**config.mk**
```make
export PLATFORM = asap7
export DESIGN_NAME = seq_divider_16
export DESIGN_NICKNAME = d
export VERILOG_FILES = /design/src/rtl/seq_divider_16.sv
export SDC_FILE = /design/constraint.sdc
export NUM_CORES = 1
export LEC_CHECK = 0
export BUFFER_PORTS_ARGS = -buffer_cell BUFx3_ASAP7_75t_R
export CAP_MARGIN = 20
export CORE_UTILIZATION = 40
export CORNER = WC
export DETAILED_ROUTE_END_ITERATION = 6
export GPL_TIMING_DRIVEN = 0
export MAX_ROUTING_LAYER = M5
export SLEW_MARGIN = 40
export SYNTH_ARGS = -nofsm -noshare
export SYNTH_HDL_FRONTEND = slang
export SYNTH_SLANG_ARGS = --single-unit
```
**constraint.sdc**
```tcl
# times in ps, capacitances in fF
create_clock -name clk -period 719 [get_ports clk]
set_input_delay 71.9 -clock clk [delete_from_list [all_inputs] [get_ports clk]]
set_output_delay 71.9 -clock clk [all_outputs]
set_load 3 [all_outputs]
```
**src/rtl/seq_divider_16.sv**
```systemverilog
// Iterative radix-2 restoring divider: one quotient bit per cycle, MSB first.
// Define DIVIDER_SIGNED_EN for two's-complement operands (magnitude divide plus sign fix-up).
module seq_divider_16 #(
  parameter int WIDTH = 16
) (
  input  logic             clk,
  input  logic             rst,
  input  logic             in_valid,
  output logic             in_ready,
  input  logic [WIDTH-1:0] dividend,
  input  logic [WIDTH-1:0] divisor,
  output logic             out_valid,
  input  logic             out_ready,
  output logic [WIDTH-1:0] quotient,
  output logic [WIDTH-1:0] remainder,
  output logic             div_by_zero,
  output logic             busy
);

  localparam int                CW        = $clog2(WIDTH);
  localparam int unsigned       LAST_I    = WIDTH - 32'd1;
  localparam logic [CW-1:0]     CNT_LAST  = CW'(LAST_I);
  localparam logic [CW-1:0]     CNT_ONE   = CW'(1'b1);
  localparam logic [CW-1:0]     CNT_ZERO  = {CW{1'b0}};
  localparam logic [WIDTH-1:0]  ZERO_W    = {WIDTH{1'b0}};
  localparam logic [WIDTH-1:0]  ONES_W    = {WIDTH{1'b1}};
  localparam logic [WIDTH:0]    ZERO_R    = {(WIDTH+1){1'b0}};

  typedef enum logic [1:0] {
    IDLE = 2'd0,
    CALC = 2'd1,
    DONE = 2'd2
  } state_e;

  state_e             state_q, state_d;
  logic [CW-1:0]      cnt_q, cnt_d;
  logic [WIDTH:0]     rem_q, rem_d;
  logic [WIDTH-1:0]   quo_q, quo_d;
  logic [WIDTH-1:0]   div_q, div_d;
  logic               in_ready_q, in_ready_d;
  logic               out_valid_q, out_valid_d;
  logic [WIDTH-1:0]   quotient_q, quotient_d;
  logic [WIDTH-1:0]   remainder_q, remainder_d;
  logic               dbz_q, dbz_d;
  logic               busy_q, busy_d;

  logic [WIDTH:0]     r_shift_s;
  logic               ge_s;
  logic [WIDTH:0]     r_next_s;
  logic [WIDTH-1:0]   q_next_s;
  logic [WIDTH-1:0]   a_mag_s;
  logic [WIDTH-1:0]   b_mag_s;
  logic [WIDTH-1:0]   quo_fin_s;
  logic [WIDTH-1:0]   rem_fin_s;
  logic               accept_s;

  assign accept_s = in_valid & in_ready_q;

  // rem_q[WIDTH] acts as the carry of the shift, so it forces a subtract.
  assign r_shift_s = {rem_q[WIDTH-1:0], quo_q[WIDTH-1]};
  assign ge_s      = rem_q[WIDTH] | (r_shift_s >= {1'b0, div_q});
  assign r_next_s  = ge_s ? (r_shift_s - {1'b0, div_q}) : r_shift_s;
  assign q_next_s  = {quo_q[WIDTH-2:0], ge_s};

`ifdef DIVIDER_SIGNED_EN
  logic neg_quo_q, neg_quo_d;
  logic neg_rem_q, neg_rem_d;

  function automatic logic [WIDTH-1:0] neg2(input logic [WIDTH-1:0] v);
    return ~v + {{(WIDTH-1){1'b0}}, 1'b1};
  endfunction

  assign a_mag_s   = dividend[WIDTH-1] ? neg2(dividend) : dividend;
  assign b_mag_s   = divisor[WIDTH-1]  ? neg2(divisor)  : divisor;
  assign quo_fin_s = neg_quo_q ? neg2(q_next_s) : q_next_s;
  assign rem_fin_s = neg_rem_q ? neg2(r_next_s[WIDTH-1:0]) : r_next_s[WIDTH-1:0];

  // Sign flags for the fix-up applied on entry to DONE.
  always_comb begin
    neg_quo_d = neg_quo_q;
    neg_rem_d = neg_rem_q;
    if (accept_s) begin
      neg_quo_d = dividend[WIDTH-1] ^ divisor[WIDTH-1];
      neg_rem_d = dividend[WIDTH-1];
    end else begin
      neg_quo_d = neg_quo_q;
      neg_rem_d = neg_rem_q;
    end
  end

  // Sign flag registers.
  always_ff @(posedge clk) begin
    if (rst) begin
      neg_quo_q <= 1'b0;
      neg_rem_q <= 1'b0;
    end else begin
      neg_quo_q <= neg_quo_d;
      neg_rem_q <= neg_rem_d;
    end
  end
`else
  assign a_mag_s   = dividend;
  assign b_mag_s   = divisor;
  assign quo_fin_s = q_next_s;
  assign rem_fin_s = r_next_s[WIDTH-1:0];
`endif

  // Next-state and datapath control.
  always_comb begin
    state_d     = state_q;
    cnt_d       = cnt_q;
    rem_d       = rem_q;
    quo_d       = quo_q;
    div_d       = div_q;
    out_valid_d = out_valid_q;
    quotient_d  = quotient_q;
    remainder_d = remainder_q;
    dbz_d       = dbz_q;

    case (state_q)
      IDLE: begin
        if (accept_s) begin
          if (divisor == ZERO_W) begin
            state_d     = DONE;
            out_valid_d = 1'b1;
            quotient_d  = ONES_W;
            remainder_d = dividend;
            dbz_d       = 1'b1;
          end else begin
            state_d = CALC;
            cnt_d   = CNT_ZERO;
            rem_d   = ZERO_R;
            quo_d   = a_mag_s;
            div_d   = b_mag_s;
          end
        end else begin
          state_d = IDLE;
        end
      end
      CALC: begin
        rem_d = r_next_s;
        quo_d = q_next_s;
        if (cnt_q == CNT_LAST) begin
          state_d     = DONE;
          cnt_d       = CNT_ZERO;
          out_valid_d = 1'b1;
          quotient_d  = quo_fin_s;
          remainder_d = rem_fin_s;
          dbz_d       = 1'b0;
        end else begin
          cnt_d = cnt_q + CNT_ONE;
        end
      end
      DONE: begin
        if (out_ready) begin
          state_d     = IDLE;
          out_valid_d = 1'b0;
        end else begin
          state_d = DONE;
        end
      end
      default: begin
        state_d     = IDLE;
        out_valid_d = 1'b0;
      end
    endcase

    in_ready_d = (state_d == IDLE);
    busy_d     = (state_d != IDLE);
  end

  // State, datapath and output registers.
  always_ff @(posedge clk) begin
    if (rst) begin
      state_q     <= IDLE;
      cnt_q       <= CNT_ZERO;
      rem_q       <= ZERO_R;
      quo_q       <= ZERO_W;
      div_q       <= ZERO_W;
      in_ready_q  <= 1'b1;
      out_valid_q <= 1'b0;
      quotient_q  <= ZERO_W;
      remainder_q <= ZERO_W;
      dbz_q       <= 1'b0;
      busy_q      <= 1'b0;
    end else begin
      state_q     <= state_d;
      cnt_q       <= cnt_d;
      rem_q       <= rem_d;
      quo_q       <= quo_d;
      div_q       <= div_d;
      in_ready_q  <= in_ready_d;
      out_valid_q <= out_valid_d;
      quotient_q  <= quotient_d;
      remainder_q <= remainder_d;
      dbz_q       <= dbz_d;
      busy_q      <= busy_d;
    end
  end

  assign in_ready    = in_ready_q;
  assign out_valid   = out_valid_q;
  assign quotient    = quotient_q;
  assign remainder   = remainder_q;
  assign div_by_zero = dbz_q;
  assign busy        = busy_q;

endmodule
```
==> results of run 1 <==
==> critical path, cell delays in order, from the launching register on <==
cell and delay [ps]:
DFFHQNx1 121, INVx1 49, AO22x1 54, AO32x1 55
AO21x1 35, AO221x2 64, AO32x1 56, BUFx6f 34
AND3x1 29, OR3x1 49, OA211x2 60, BUFx6f 27
==> cell families after synthesis <==
kind of cell / after synthesis / synth area share, %
AO/OA/AOI/OAI: 204 / 32.39
flip-flops: 91 / 32.92
XOR/XNOR: 29 / 5.896
AND/OR/NAND/NOR: 140 / 16.13
adder cells (fa/ha/maj): 8 / 1.393
buffers and inverters: 150 / 11.27
==> sequential cells by signal, summed over array words and instances, names as in the netlist, 2 cells and up <==
| register | cells |
|---|---|
| cnt_q | 4 |
| div_q | 16 |
| quo_q | 16 |
| quotient | 16 |
| rem_q | 17 |
| remainder | 16 |
| state_q | 2 |
==> routing by layer <==
metal | track usage, % | routed length (um) | vias up
M1 | - | - | 2302
M2 | 21.01 | 806 | 3226
M6 | - | 0 | 0
M7 | - | 0 | -
M5 | 2.203 | 44 | 0
M4 | 1.419 | 115 | 42
M3 | 17.49 | 910 | 289
==> through the flow <==
step	hold WS [ps]	util (%)	setup slack (ps)	instance area, sq um	std cells
after floorplan	82.63	-	141.6	80.61	622
after global placement	86.42	45.24	84.18	89.86	797
after detailed placement	85.90	45.24	77.78	89.86	797
after CTS	31.77	46.20	90.44	91.77	813
after global routing	30.43	46.20	70.89	91.77	813
final	35.64	46.20	84.31	91.77	813
==> worst max-delay path by stage <==
stage	startpoint	end	slack, ps	cells past startpoint
3_5_place_dp	divisor[14]	remainder[1]	78	11
2_1_floorplan	div_q[7]	rem_q[2]	142	11
5_1_grt	div_q[0]	remainder[14]	71	11
4_1_cts	div_q[7]	remainder[2]	90	11
3_3_place_gp	divisor[14]	remainder[0]	84	11
6_report	rem_q[7]	remainder[2]	84	11
==> cells in the final DEF, fill, tap and decap left out, drive strengths merged, types with 6 or more instances in the layout <==
master	n
OA211	47
AO221	20
DFFHQN	91
XNOR2	22
OA21	25
AND3	23
AO21	37
AND4	7
INV	90
AOI21	16
MAJ	7
OR3	14
BUF	147
NAND2	40
NOR2	8
AND2	34
AO22	6
AO211	6
AOI211	28
XOR2	7
NAND3	6
==> power breakdown <==
part / leakage (nW) / total (mW) / switching [mW] / internal (mW)
Sequential: 246 / 0.180 / 0.0217 / 0.158
Clock: 33.6 / 0.0773 / 0.0431 / 0.0342
Combinational: 847 / 0.314 / 0.155 / 0.158
==> cell usage after synthesis (all sizes together) <==
master / n / share of area, %
OA31: 3 / 0.81
NOR2: 8 / 0.87
OAI21: 3 / 0.43
AO21: 37 / 4.0
INV: 86 / 4.7
AOI211: 28 / 6.1
AND4: 7 / 0.89
AO32: 5 / 0.72
OA21: 25 / 3.2
OR4: 2 / 0.25
AND2: 34 / 3.8
AOI21: 16 / 2.3
MAJ: 7 / 1.1
OR5: 2 / 0.29
AO221: 20 / 3.6
FA: 1 / 0.25
BUF: 64 / 6.6
OR2: 3 / 0.33
XNOR2: 22 / 4.5
XOR2: 7 / 1.4
OA211: 47 / 6.8
NAND3: 6 / 1.2
AO211: 6 / 1.7
AOI22: 4 / 0.72
NAND2: 40 / 4.3
AO22: 6 / 0.98
OA222: 1 / 0.22
OR3: 14 / 1.5
AND3: 23 / 2.5
DFFHQN: 91 / 33
AOI221: 3 / 0.76
NOR3: 1 / 0.20
==> cell type report <==
cell class	count	area, sq um
Fill cell	1048	106.9
Multi-Input combinational cell	381	44.99
Sequential cell	91	26.54
Timing Repair Buffer	71	6.211
Buffer	64	5.293
Inverter	86	3.791
Tap cell	104	3.033
Clock buffer	12	1.545
Clock inverter	4	0.3645
==> summary.txt, run 1 <==
Clock network
  – CTS tree: done
  – Clock transition at path regs: around 45 ps
  – CTS sink cnt: between 90 and 100
  – H-tree Lvls: 3
  – Post-CTS Hold Buffers: 0
  – Worst skew pair latency: 97 ps
  – Post-CTS Setup Inserts: 0
  – Clock Tree Buf Depth: 2
  – Clock root cell: BUFx4
  – Gates resized, CTS repair: 0
  – Total CTS buffers: 9

Floorplanning
  – Die Footprint: 262.3 sq um
  – Die height: about 16 um
  – Core footprint: 198.6 sq um
  – Die width: ~16 um
  – Row cnt: 52
  – I/O pins: between 70 and 80
  – Starting density of the core: 40.58%

Worst hold path
  – Hold endpoint: remainder[0]
  – Worst hold path class: input pin to register
  – Worst Hold Depth: 3
  – HP Start: dividend[0]

Finish
  – Area grow syn2layout: 13.84%
  – ANT cells: 0
  – Final #Nets: 741
  – Share of cells above drive strength 1: a little over two fifths

Power and ir drop
  – Total Power: roughly 570 uW
  – Leakage dissipation: 1127 nW
  – Maximum vdd ir drop: roughly 1.5 mV
  – PwrDens: slightly above 6000 nW/um^2

Critical path
  – FF-to-FF Start: rem_q[7]
  – CP Capture Type: register
  – Worst r2r path cells: 11
  – Critical Path Source Type: register
  – CP Class: register to register
  – Worst endpoint required time: 817 ps
  – Reg2reg end: remainder[2]
  – Crit Path Max Fanout: 8
  – Setup slack, reg-to-reg: approximately 84 ps
  – Critical Path AT: between 700 and 800 ps

STA
  – Max-slew violation count: 0
  – Period utilisation layout: 88.27%
  – RSZ-0062 raised after global routing: no
  – Min cycle time layout: 634.7 ps
  – Fin. Hold Viols: 0
  – Slew headroom: between 60% and 70%
  – Setup TNS: 0 ps
  – Setup clock skew after layout: between 7 and 8 ps
  – Setup violations, final: 0
  – Least-Margin Pin Slew: 119.8 ps
  – Max Fclk: 1576 MHz

Global route
  – Total track usage: between 10% and 20%
  – Vias in the first global route: 5,400
  – GRT overflow: 0
  – First-pass GRT wire length: between 2 and 3 mm
  – Largest net degree at the start of global routing: 16

Detailed routing
  – DR iter-0 viols: 178
  – 1st-pass router iterations: 4
  – Avg WL per Cell: around 2.3 um
  – Routed vias/inst: approximately 7
  – Final wirelength: between 1.5 and 2 mm
  – Vias: 5,859
  – ANT nets after route: 0
  – # DRC: 0

Synthesis
  – #FFs+latches synth: 91
  – Count of cell types in the netlist: 39
  – Syn. warnings: 1
  – Register area share after synthesis: ~33%
  – Syn Inst Count: a little over 600
  – Syn avg cell area: 0.1296 sq um
  – Post-Syn Nets: roughly 660
  – Post-Syn Area: roughly 81 sq um

Placed design
  – HPWL after DPL: ~1.5 mm
  – IO Port Bufs: 71
  – Placer Congestion: roughly 0.64

Outcome
  – Outcome: finished, final reports clean

Run
  – Maxcap violations: 0
No activity file was read; power rests on OpenSTA's default activity.
==> run 2: changes to the inputs <==
--- a/config.mk
+++ b/config.mk
@@ -5,6 +5,7 @@
 export SDC_FILE = /design/constraint.sdc
 export NUM_CORES = 1
 export LEC_CHECK = 0
+export ABC_AREA = 1
 export BUFFER_PORTS_ARGS = -buffer_cell BUFx3_ASAP7_75t_R
 export CAP_MARGIN = 20
 export CORE_UTILIZATION = 40
@@ -12,7 +13,7 @@
 export DETAILED_ROUTE_END_ITERATION = 6
 export GPL_TIMING_DRIVEN = 0
 export MAX_ROUTING_LAYER = M5
-export SLEW_MARGIN = 40
+export SLEW_MARGIN = 20
 export SYNTH_ARGS = -nofsm -noshare
 export SYNTH_HDL_FRONTEND = slang
 export SYNTH_SLANG_ARGS = --single-unit
==> run 2 against run 1 <==
Non-clock buffer count shrank 12. Register-to-register slack gained 58 ps. Clock-buffer cell count fell by 1. Clock power rose by 20%. Critical endpoint is now rem_q[14]. Largest power group unchanged. Highest routed layer unchanged.
==> summary.txt, run 2 <==
Synthesis
  – Post-Syn Area: 86.33 sq um (+7.1%)
  – Syn. warnings: 1 (unchanged)
  – Post-Syn Nets: 766 (+16%)
  – Commonest cells post-synth: INVx1, DFFHQNx1, NOR2x1
  – Syn Inst Count: 729 (+17%)
  – Top-count cell post-synth: INVx1
  – Ys async rst share: 0% (unchanged)
  – Primary FF master, synth: DFFHQNx1
  – #FFs+latches synth: 91 (unchanged)
  – Count of cell types in the netlist: 32 (-18%)
  – Register area share after synthesis: 30.74% (-2.2 points)
  – Syn avg cell area: 0.1184 sq um (-8.6%)
  – Dominant cells by area after synthesis: DFFHQNx1, AOI21x1, NOR2x1, OA21x2, AO21x1
  – Synth top area share: 30.74% (-2.2 points)
  – Cell taking the most area after synthesis: DFFHQNx1

Power and ir drop
  – PwrDens: 7492 nW/um^2 (+20%)
  – Clock power share: 12.6% (-0.9 points)
  – Total net switching power: 334.7 uW (+52%)
  – Comb power frac: 61.5% (+6.5 points)
  – Leakage dissipation: 1305 nW (+16%)
  – Switching part of the total power: 45.17% (+6.7 points)
  – Internal: 404.9 uW (+16%)
  – Share of power burned in registers: 25.9% (-5.6 points)
  – Maximum vdd ir drop: 3.282 mV (+120%)

Finish
  – Final core occ: 46.34% (+0.15 points)
  – Filler cell count: 1,116 (+6.5%)
  – Reg with most FFs: rem_q
  – Area grow syn2layout: 14.54%
  – Most common cell after layout, fill and taps aside: INVx1
  – ANT cells: 0 (unchanged)
  – Final #Nets: 848 (+14%)
  – Fin cells: 924 (+14%)
  – Most frequent cells in the layout: INVx1, DFFHQNx1, NOR2x1
  – Share of cells above drive strength 1: 37.01% (-5.6 points)
  – Largest register FFs: 17 (unchanged)

Critical path
  – Worst r2r path cells: 12 (+1)
  – CP Class: register to register
  – Reg2reg end: rem_q[14]
  – Critical Path AT: 672 ps (-60 ps)
  – CP Launch Point: rem_q[1]
  – Setup slack, reg-to-reg: 143 ps (+58 ps)
  – Setup crit end: rem_q[14]
  – FF-to-FF Start: rem_q[1]
  – Crit Path Max Fanout: 10 (+2)
  – Worst endpoint required time: 815 ps (-2 ps)
  – Critical Path Source Type: register
  – CP Capture Type: register

STA
  – Slew headroom: 48.17% (-14 points)
  – Setup TNS: 0 ps (unchanged)
  – RSZ-0062 raised after global routing: no
  – Fin. Hold Viols: 0 (unchanged)
  – Least-Margin Pin Slew: 165.8 ps (+46.05 ps)
  – Setup clock skew after layout: 7.647 ps (+0.3349 ps)
  – Min cycle time layout: 576.3 ps (-58.41 ps)
  – Setup violations, final: 0 (unchanged)
  – Period utilisation layout: 80.15% (-8.1 points)
  – Max Fclk: 1735 MHz (+10%)
  – Max-slew violation count: 0 (unchanged)

Worst hold path
  – HP Start: dividend[0]
  – Worst hold path class: input pin to register

Global route
  – Largest net degree at the start of global routing: 19 (+3)
  – First-pass GRT wire length: 2.865 mm (+0.42%)
  – GRT overflow: 0 (unchanged)
  – Vias in the first global route: 5,897 (+9.2%)
  – Total track usage: 10.31% (-0.99 points)

Run
  – Maxcap violations: 0 (unchanged)

Floorplanning
  – Die Footprint: 278.6 sq um (+6.2%)
  – Starting density of the core: 40.46% (-0.12 points)
  – Core footprint: 213.4 sq um (+7.4%)
  – Row cnt: 54 (+3.8%)
  – Die height: 16.69 um (+3.1%)
  – I/O pins: 72 (unchanged)
  – Die width: 16.69 um (+3.1%)

Detailed routing
  – ANT nets after route: 0 (unchanged)
  – DR iter-0 viols: 105 (-41%)
  – 1st-pass router iterations: 3 (-1)
  – Final wirelength: 1.796 mm (-4.2%)
  – Avg WL per Cell: 1.944 um (-16%)
  – Vias: 6,019 (+2.7%)
  – Routed vias/inst: 6.514 (-9.6%)
  – # DRC: 0 (unchanged)

Clock network
  – Post-CTS Setup Inserts: 0 (unchanged)
  – CTS sink cnt: 91 (unchanged)
  – Worst skew pair latency: 100 ps (+3 ps)
  – H-tree Lvls: 3 (unchanged)
  – Clock Tree Buf Depth: 2 (unchanged)
  – Clock transition at path regs: 48 ps (+3 ps)
  – Gates resized, CTS repair: 0 (unchanged)
  – Clock root cell: BUFx4
  – CTS tree: done
  – Post-CTS Hold Buffers: 1 (+1)
  – Total CTS buffers: 9 (unchanged)

Placed design
  – DP Cell Count: 907 (+14%)
  – IO Port Bufs: 70 (-1.4%)
  – HPWL after DPL: 1.475 mm (-2.4%)
  – Placer Congestion: 0.6071 (-4.5%)

Outcome
  – Outcome: finished, final reports clean
==> run 2: cell count changes in the layout (fill, tap and decap cells not counted), moves of 15 or more <==
cell,delta
AOI211x1,-26
NOR2x1,+65
AND3x1,-16
OA21x2,+30
AO21x1,+21
AO221x1,-19
XOR2x2,+18
AOI21x1,+44
NOR2x2,+16
OA211x2,-28
INVx1,+25
NAND2x1,+15
OAI21x1,+39
==> run 2: logic make-up after synthesis <==
| group | count (synthesis) | synth area share [%] |
|---|---|---|
| XOR/XNOR | 32 | 5.945 |
| AND/OR/NAND/NOR | 199 | 22.01 |
| adder cells (fa/ha/maj) | 2 | 0.3884 |
| buffers and inverters | 167 | 11.45 |
| flip-flops | 91 | 30.74 |
| AO/OA/AOI/OAI | 238 | 29.47 |
==> run 2: power by group through the flow <==
stage / sequential (mW) / combinational (mW) / clock [mW]
finish: 0.192 / 0.456 / 0.0931
global route: 0.194 / 0.477 / 0.0981
floorplan: 0.194 / 0.395 / 0
CTS: 0.192 / 0.456 / 0.0941
detailed placement: 0.198 / 0.455 / 0
global placement: 0.198 / 0.451 / 0
==> run 2: worst min path at each step <==
stage                   endpoint  depth (start not counted)
global route        remainder[0]                          3
finish              remainder[0]                          3
detailed placement  quotient[13]                          1
floorplan           quotient[13]                          1
CTS                 remainder[0]                          3
global placement    quotient[13]                          1
==> run 2: cell type report <==
class,count,area [sq um],area share (%)
Multi-Input combinational cell,471,49.91,50.47
Clock inverter,5,1.414,1.430
Buffer,52,4.724,4.777
Sequential cell,91,26.54,26.84
Clock buffer,11,1.793,1.814
Inverter,115,5.161,5.220
Tap cell,108,3.149,3.185
Timing Repair Buffer,71,6.197,6.267
==> run 2: per-layer routing <==
metal,global-route usage (%),wire (um)
M2,18.84,773
M3,15.59,855
M4,2.052,115
M5,2.141,52
M6,-,0
M7,-,0
==> run 2: per-stage QoR <==
stage / instance area [sq um] / hold WS [ps] / setup slack (ps) / power [mW]
final: 98.88 / 8.401 / 142.7 / 0.7409
after global routing: 98.88 / 1.955 / 119.5 / 0.7690
after CTS: 98.88 / 5.790 / 145.4 / 0.7428
after detailed placement: 95.60 / 81.01 / 151.4 / 0.6531
after global placement: 95.60 / 81.47 / 154.7 / 0.6489
after floorplan: 86.33 / 78.11 / 207.1 / 0.5891
==> run 2: critical path, stage by stage, from the launching register on <==
cell,delay [ps]
DFFHQNx1,127
INVx2,35
NAND2x2,32
NAND2x2,27
OAI21x1,38
AOI21x1,40
NOR2x1,25
NOR2x1,20
OAI21x1,80
BUFx12f,65
NOR2x2,21
OAI21x1,33
AOI21x1,19
==> run 3: changes to the inputs <==
==> constraint.sdc (replaced) <==
# times in ps, capacitances in fF
create_clock -name clk -period 545 [get_ports clk]
set_input_delay 54.5 -clock clk [delete_from_list [all_inputs] [get_ports clk]]
set_output_delay 54.5 -clock clk [all_outputs]
set_load 3 [all_outputs]
==> run 3 against run 2 <==
Critical path depth unchanged. Via count increased by 1.8%. Worst setup slack got worse by 120 ps. Sequential power increased by 31%.
==> summary.txt, run 3 (synthesized netlist as in run 2, its figures left out) <==
Critical path
  – Critical Path AT: 604 ps (-68 ps)
  – Most used cell, CP: OAI21x1
  – CP Class: register to register
  – Critical-path cell list: BUFx3, XNOR2x2, NAND2x1, NOR2x1, NAND3x1, OAI21x1, INVx2, OAI21x1, BUFx12f, NOR2x2, OAI21x1, AOI21x1
  – Slowest stage delay, CP: 113 ps (-14 ps)
  – Critical Path Source Type: register
  – Largest delay share family, worst path: flip-flops
  – Crit Path Max Fanout: 10 (unchanged)
  – Worst path bufs/invs: 3 (+1)
  – CP Capture Type: register
  – Worst endpoint required time: 622 ps (-193 ps)
  – CP max-delay cell: DFFHQNx1

Finish
  – Area grow syn2layout: 16.18%
  – Filler cell count: 1,122 (+0.54%)
  – Most common cell after layout, fill and taps aside: INVx1
  – Largest register FFs: 17 (unchanged)
  – Most frequent cells in the layout: INVx1, DFFHQNx1, NOR2x1
  – Reg with most FFs: rem_q
  – ANT cells: 0 (unchanged)
  – Final core occ: 47.01% (+0.66 points)
  – Share of cells above drive strength 1: 38.58% (+1.6 points)
  – Final #Nets: 864 (+1.9%)

Global route
  – Vias in the first global route: 5,919 (+0.37%)
  – First-pass GRT wire length: 2.881 mm (+0.56%)
  – Largest net degree at the start of global routing: 19 (unchanged)
  – Total track usage: 10.39% (+0.074 points)
  – GRT overflow: 0 (unchanged)
  – GR M4 Demand/Resource: 2.052% (unchanged)
  – M2 Track Usage GR: 18.99% (+0.15 points)
  – M3 Use GR: 15.70% (+0.12 points)
  – GR peak layer: M2

Floorplanning
  – Die width: 16.69 um (unchanged)
  – Die Footprint: 278.6 sq um (unchanged)
  – I/O pins: 72 (unchanged)
  – Starting density of the core: 40.46% (unchanged)
  – Row cnt: 54 (unchanged)
  – Die height: 16.69 um (unchanged)
  – Core footprint: 213.4 sq um (unchanged)

Power and ir drop
  – Maximum vdd ir drop: 4.351 mV (+33%)
  – Switching part of the total power: 44.82% (-0.35 points)
  – Leakage dissipation: 1335 nW (+2.3%)
  – Comb power frac: 62.5% (+1.0 points)
  – Internal: 549.9 uW (+36%)
  – Share of power burned in registers: 25.1% (-0.8 points)
  – PwrDens: 9962 nW/um^2 (+33%)
  – Total net switching power: 447.8 uW (+34%)
  – Clock power share: 12.4% (-0.2 points)

Detailed routing
  – ANT nets after route: 0 (unchanged)
  – 1st-pass router iterations: 3 (unchanged)
  – Vias: 6,128 (+1.8%)
  – # DRC: 0 (unchanged)
  – DR iter-0 viols: 75 (-29%)
  – Final wirelength: 1.827 mm (+1.7%)
  – Avg WL per Cell: 1.944 um (about the same)
  – Routed vias/inst: 6.519 (about the same)

STA
  – Setup violations, final: 0 (unchanged)
  – Period utilisation layout: 96.72% (+17 points)
  – Setup clock skew after layout: 7.875 ps (+0.2283 ps)
  – Max Fclk: 1897 MHz (+9.3%)
  – Max-slew violation count: 0 (unchanged)
  – Min cycle time layout: 527.1 ps (-49.13 ps)
  – Least-Margin Pin Slew: 127.6 ps (-38.25 ps)
  – Fin. Hold Viols: 0 (unchanged)
  – PnR worst setup slack: 17.85 ps (-124.9 ps)
  – Slew headroom: 60.13% (+12 points)

Placed design
  – Pre-CTS WS: -22.11 ps (-173.5 ps)
  – HPWL after DPL: 1.475 mm (unchanged)
  – Placer Congestion: 0.6071 (unchanged)
  – IO Port Bufs: 70 (unchanged)

Clock network
  – Clock transition at path regs: 54 ps (+6 ps)
  – H-tree Lvls: 3 (unchanged)
  – Worst skew pair latency: 100 ps (about the same)
  – Clock Tree Buf Depth: 2 (unchanged)
  – CTS sink cnt: 91 (unchanged)
  – CTS tree: done
  – Clock root cell: BUFx4
  – Total CTS buffers: 9 (unchanged)

Outcome
  – Outcome: finished, final reports clean

Run
  – Maxcap violations: 0 (unchanged)

Worst hold path
  – Worst hold path class: input pin to register
run 3: tightest hold or removal path: stages:
cell	delay, ps
BUFx3	21
AND2x2	32
NOR2x1	18
AOI21x1	14
run 3: power by group through the flow:
stage	Sequential, mW	Clock [mW]	Combinational [mW]
global route	0.254	0.129	0.652
detailed placement	0.261	0	0.600
floorplan	0.256	0	0.521
CTS	0.252	0.124	0.620
finish	0.251	0.123	0.625
global placement	0.261	0	0.595
run 3: repair_timing:
| action | in CTS | in global routing |
|---|---|---|
| pin swaps | 2 | 0 |
| endpoints found under the setup margin | 26 | 21 |
| hold buffers | 3 | 0 |
| gates resized for setup | 1 | 4 |
| hold endpoints to repair | 3 | 0 |
| setup buffers | 5 | 9 |
run 3: path summary, 6_finish.rpt:
path,slack (ps),cells past startpoint,from,end
worst min-delay path,8,4,dividend[9],remainder[9]
worst max-delay path,18,12,rem_q[5],rem_q[14]
worst min register to register,81,1,quotient[13],quotient[13]
worst max register to register,18,12,rem_q[5],rem_q[14]
run 3: layout make-up:
| type | count | area (sq um) | area share (%) |
|---|---|---|---|
| Clock buffer | 11 | 1.793 | 1.788 |
| Tap cell | 108 | 3.149 | 3.140 |
| Sequential cell | 91 | 26.58 | 26.50 |
| Buffer | 52 | 4.768 | 4.754 |
| Inverter | 115 | 5.161 | 5.146 |
| Timing Repair Buffer | 87 | 7.523 | 7.501 |
| Clock inverter | 5 | 1.414 | 1.410 |
| Multi-Input combinational cell | 471 | 49.91 | 49.76 |
run 3: layer usage:
metal  share of wire (%)  wire length, um  vias up
M1                     -                -     2504
M2                    43              789     3326
M3                    48              876      230
M4                   6.0              109       68
M5                   2.8               51        0
M6                     0                0        0
M7                     0                0        -
run 3: metrics by stage:
stage / std cells / cell area (sq um) / hold slack (ps) / TNS (ps) / total power [mW]
after floorplan: 729 / 86.33 / 68.31 / 0 / 0.7768
after global placement: 907 / 95.60 / 81.47 / -210.6 / 0.8556
after detailed placement: 907 / 95.60 / 81.01 / -401.1 / 0.8612
after CTS: 931 / 99.55 / 8.377 / 0 / 0.9967
after global routing: 940 / 100.3 / 5.598 / -0.6465 / 1.036
final: 940 / 100.3 / 7.563 / 0 / 0.9991
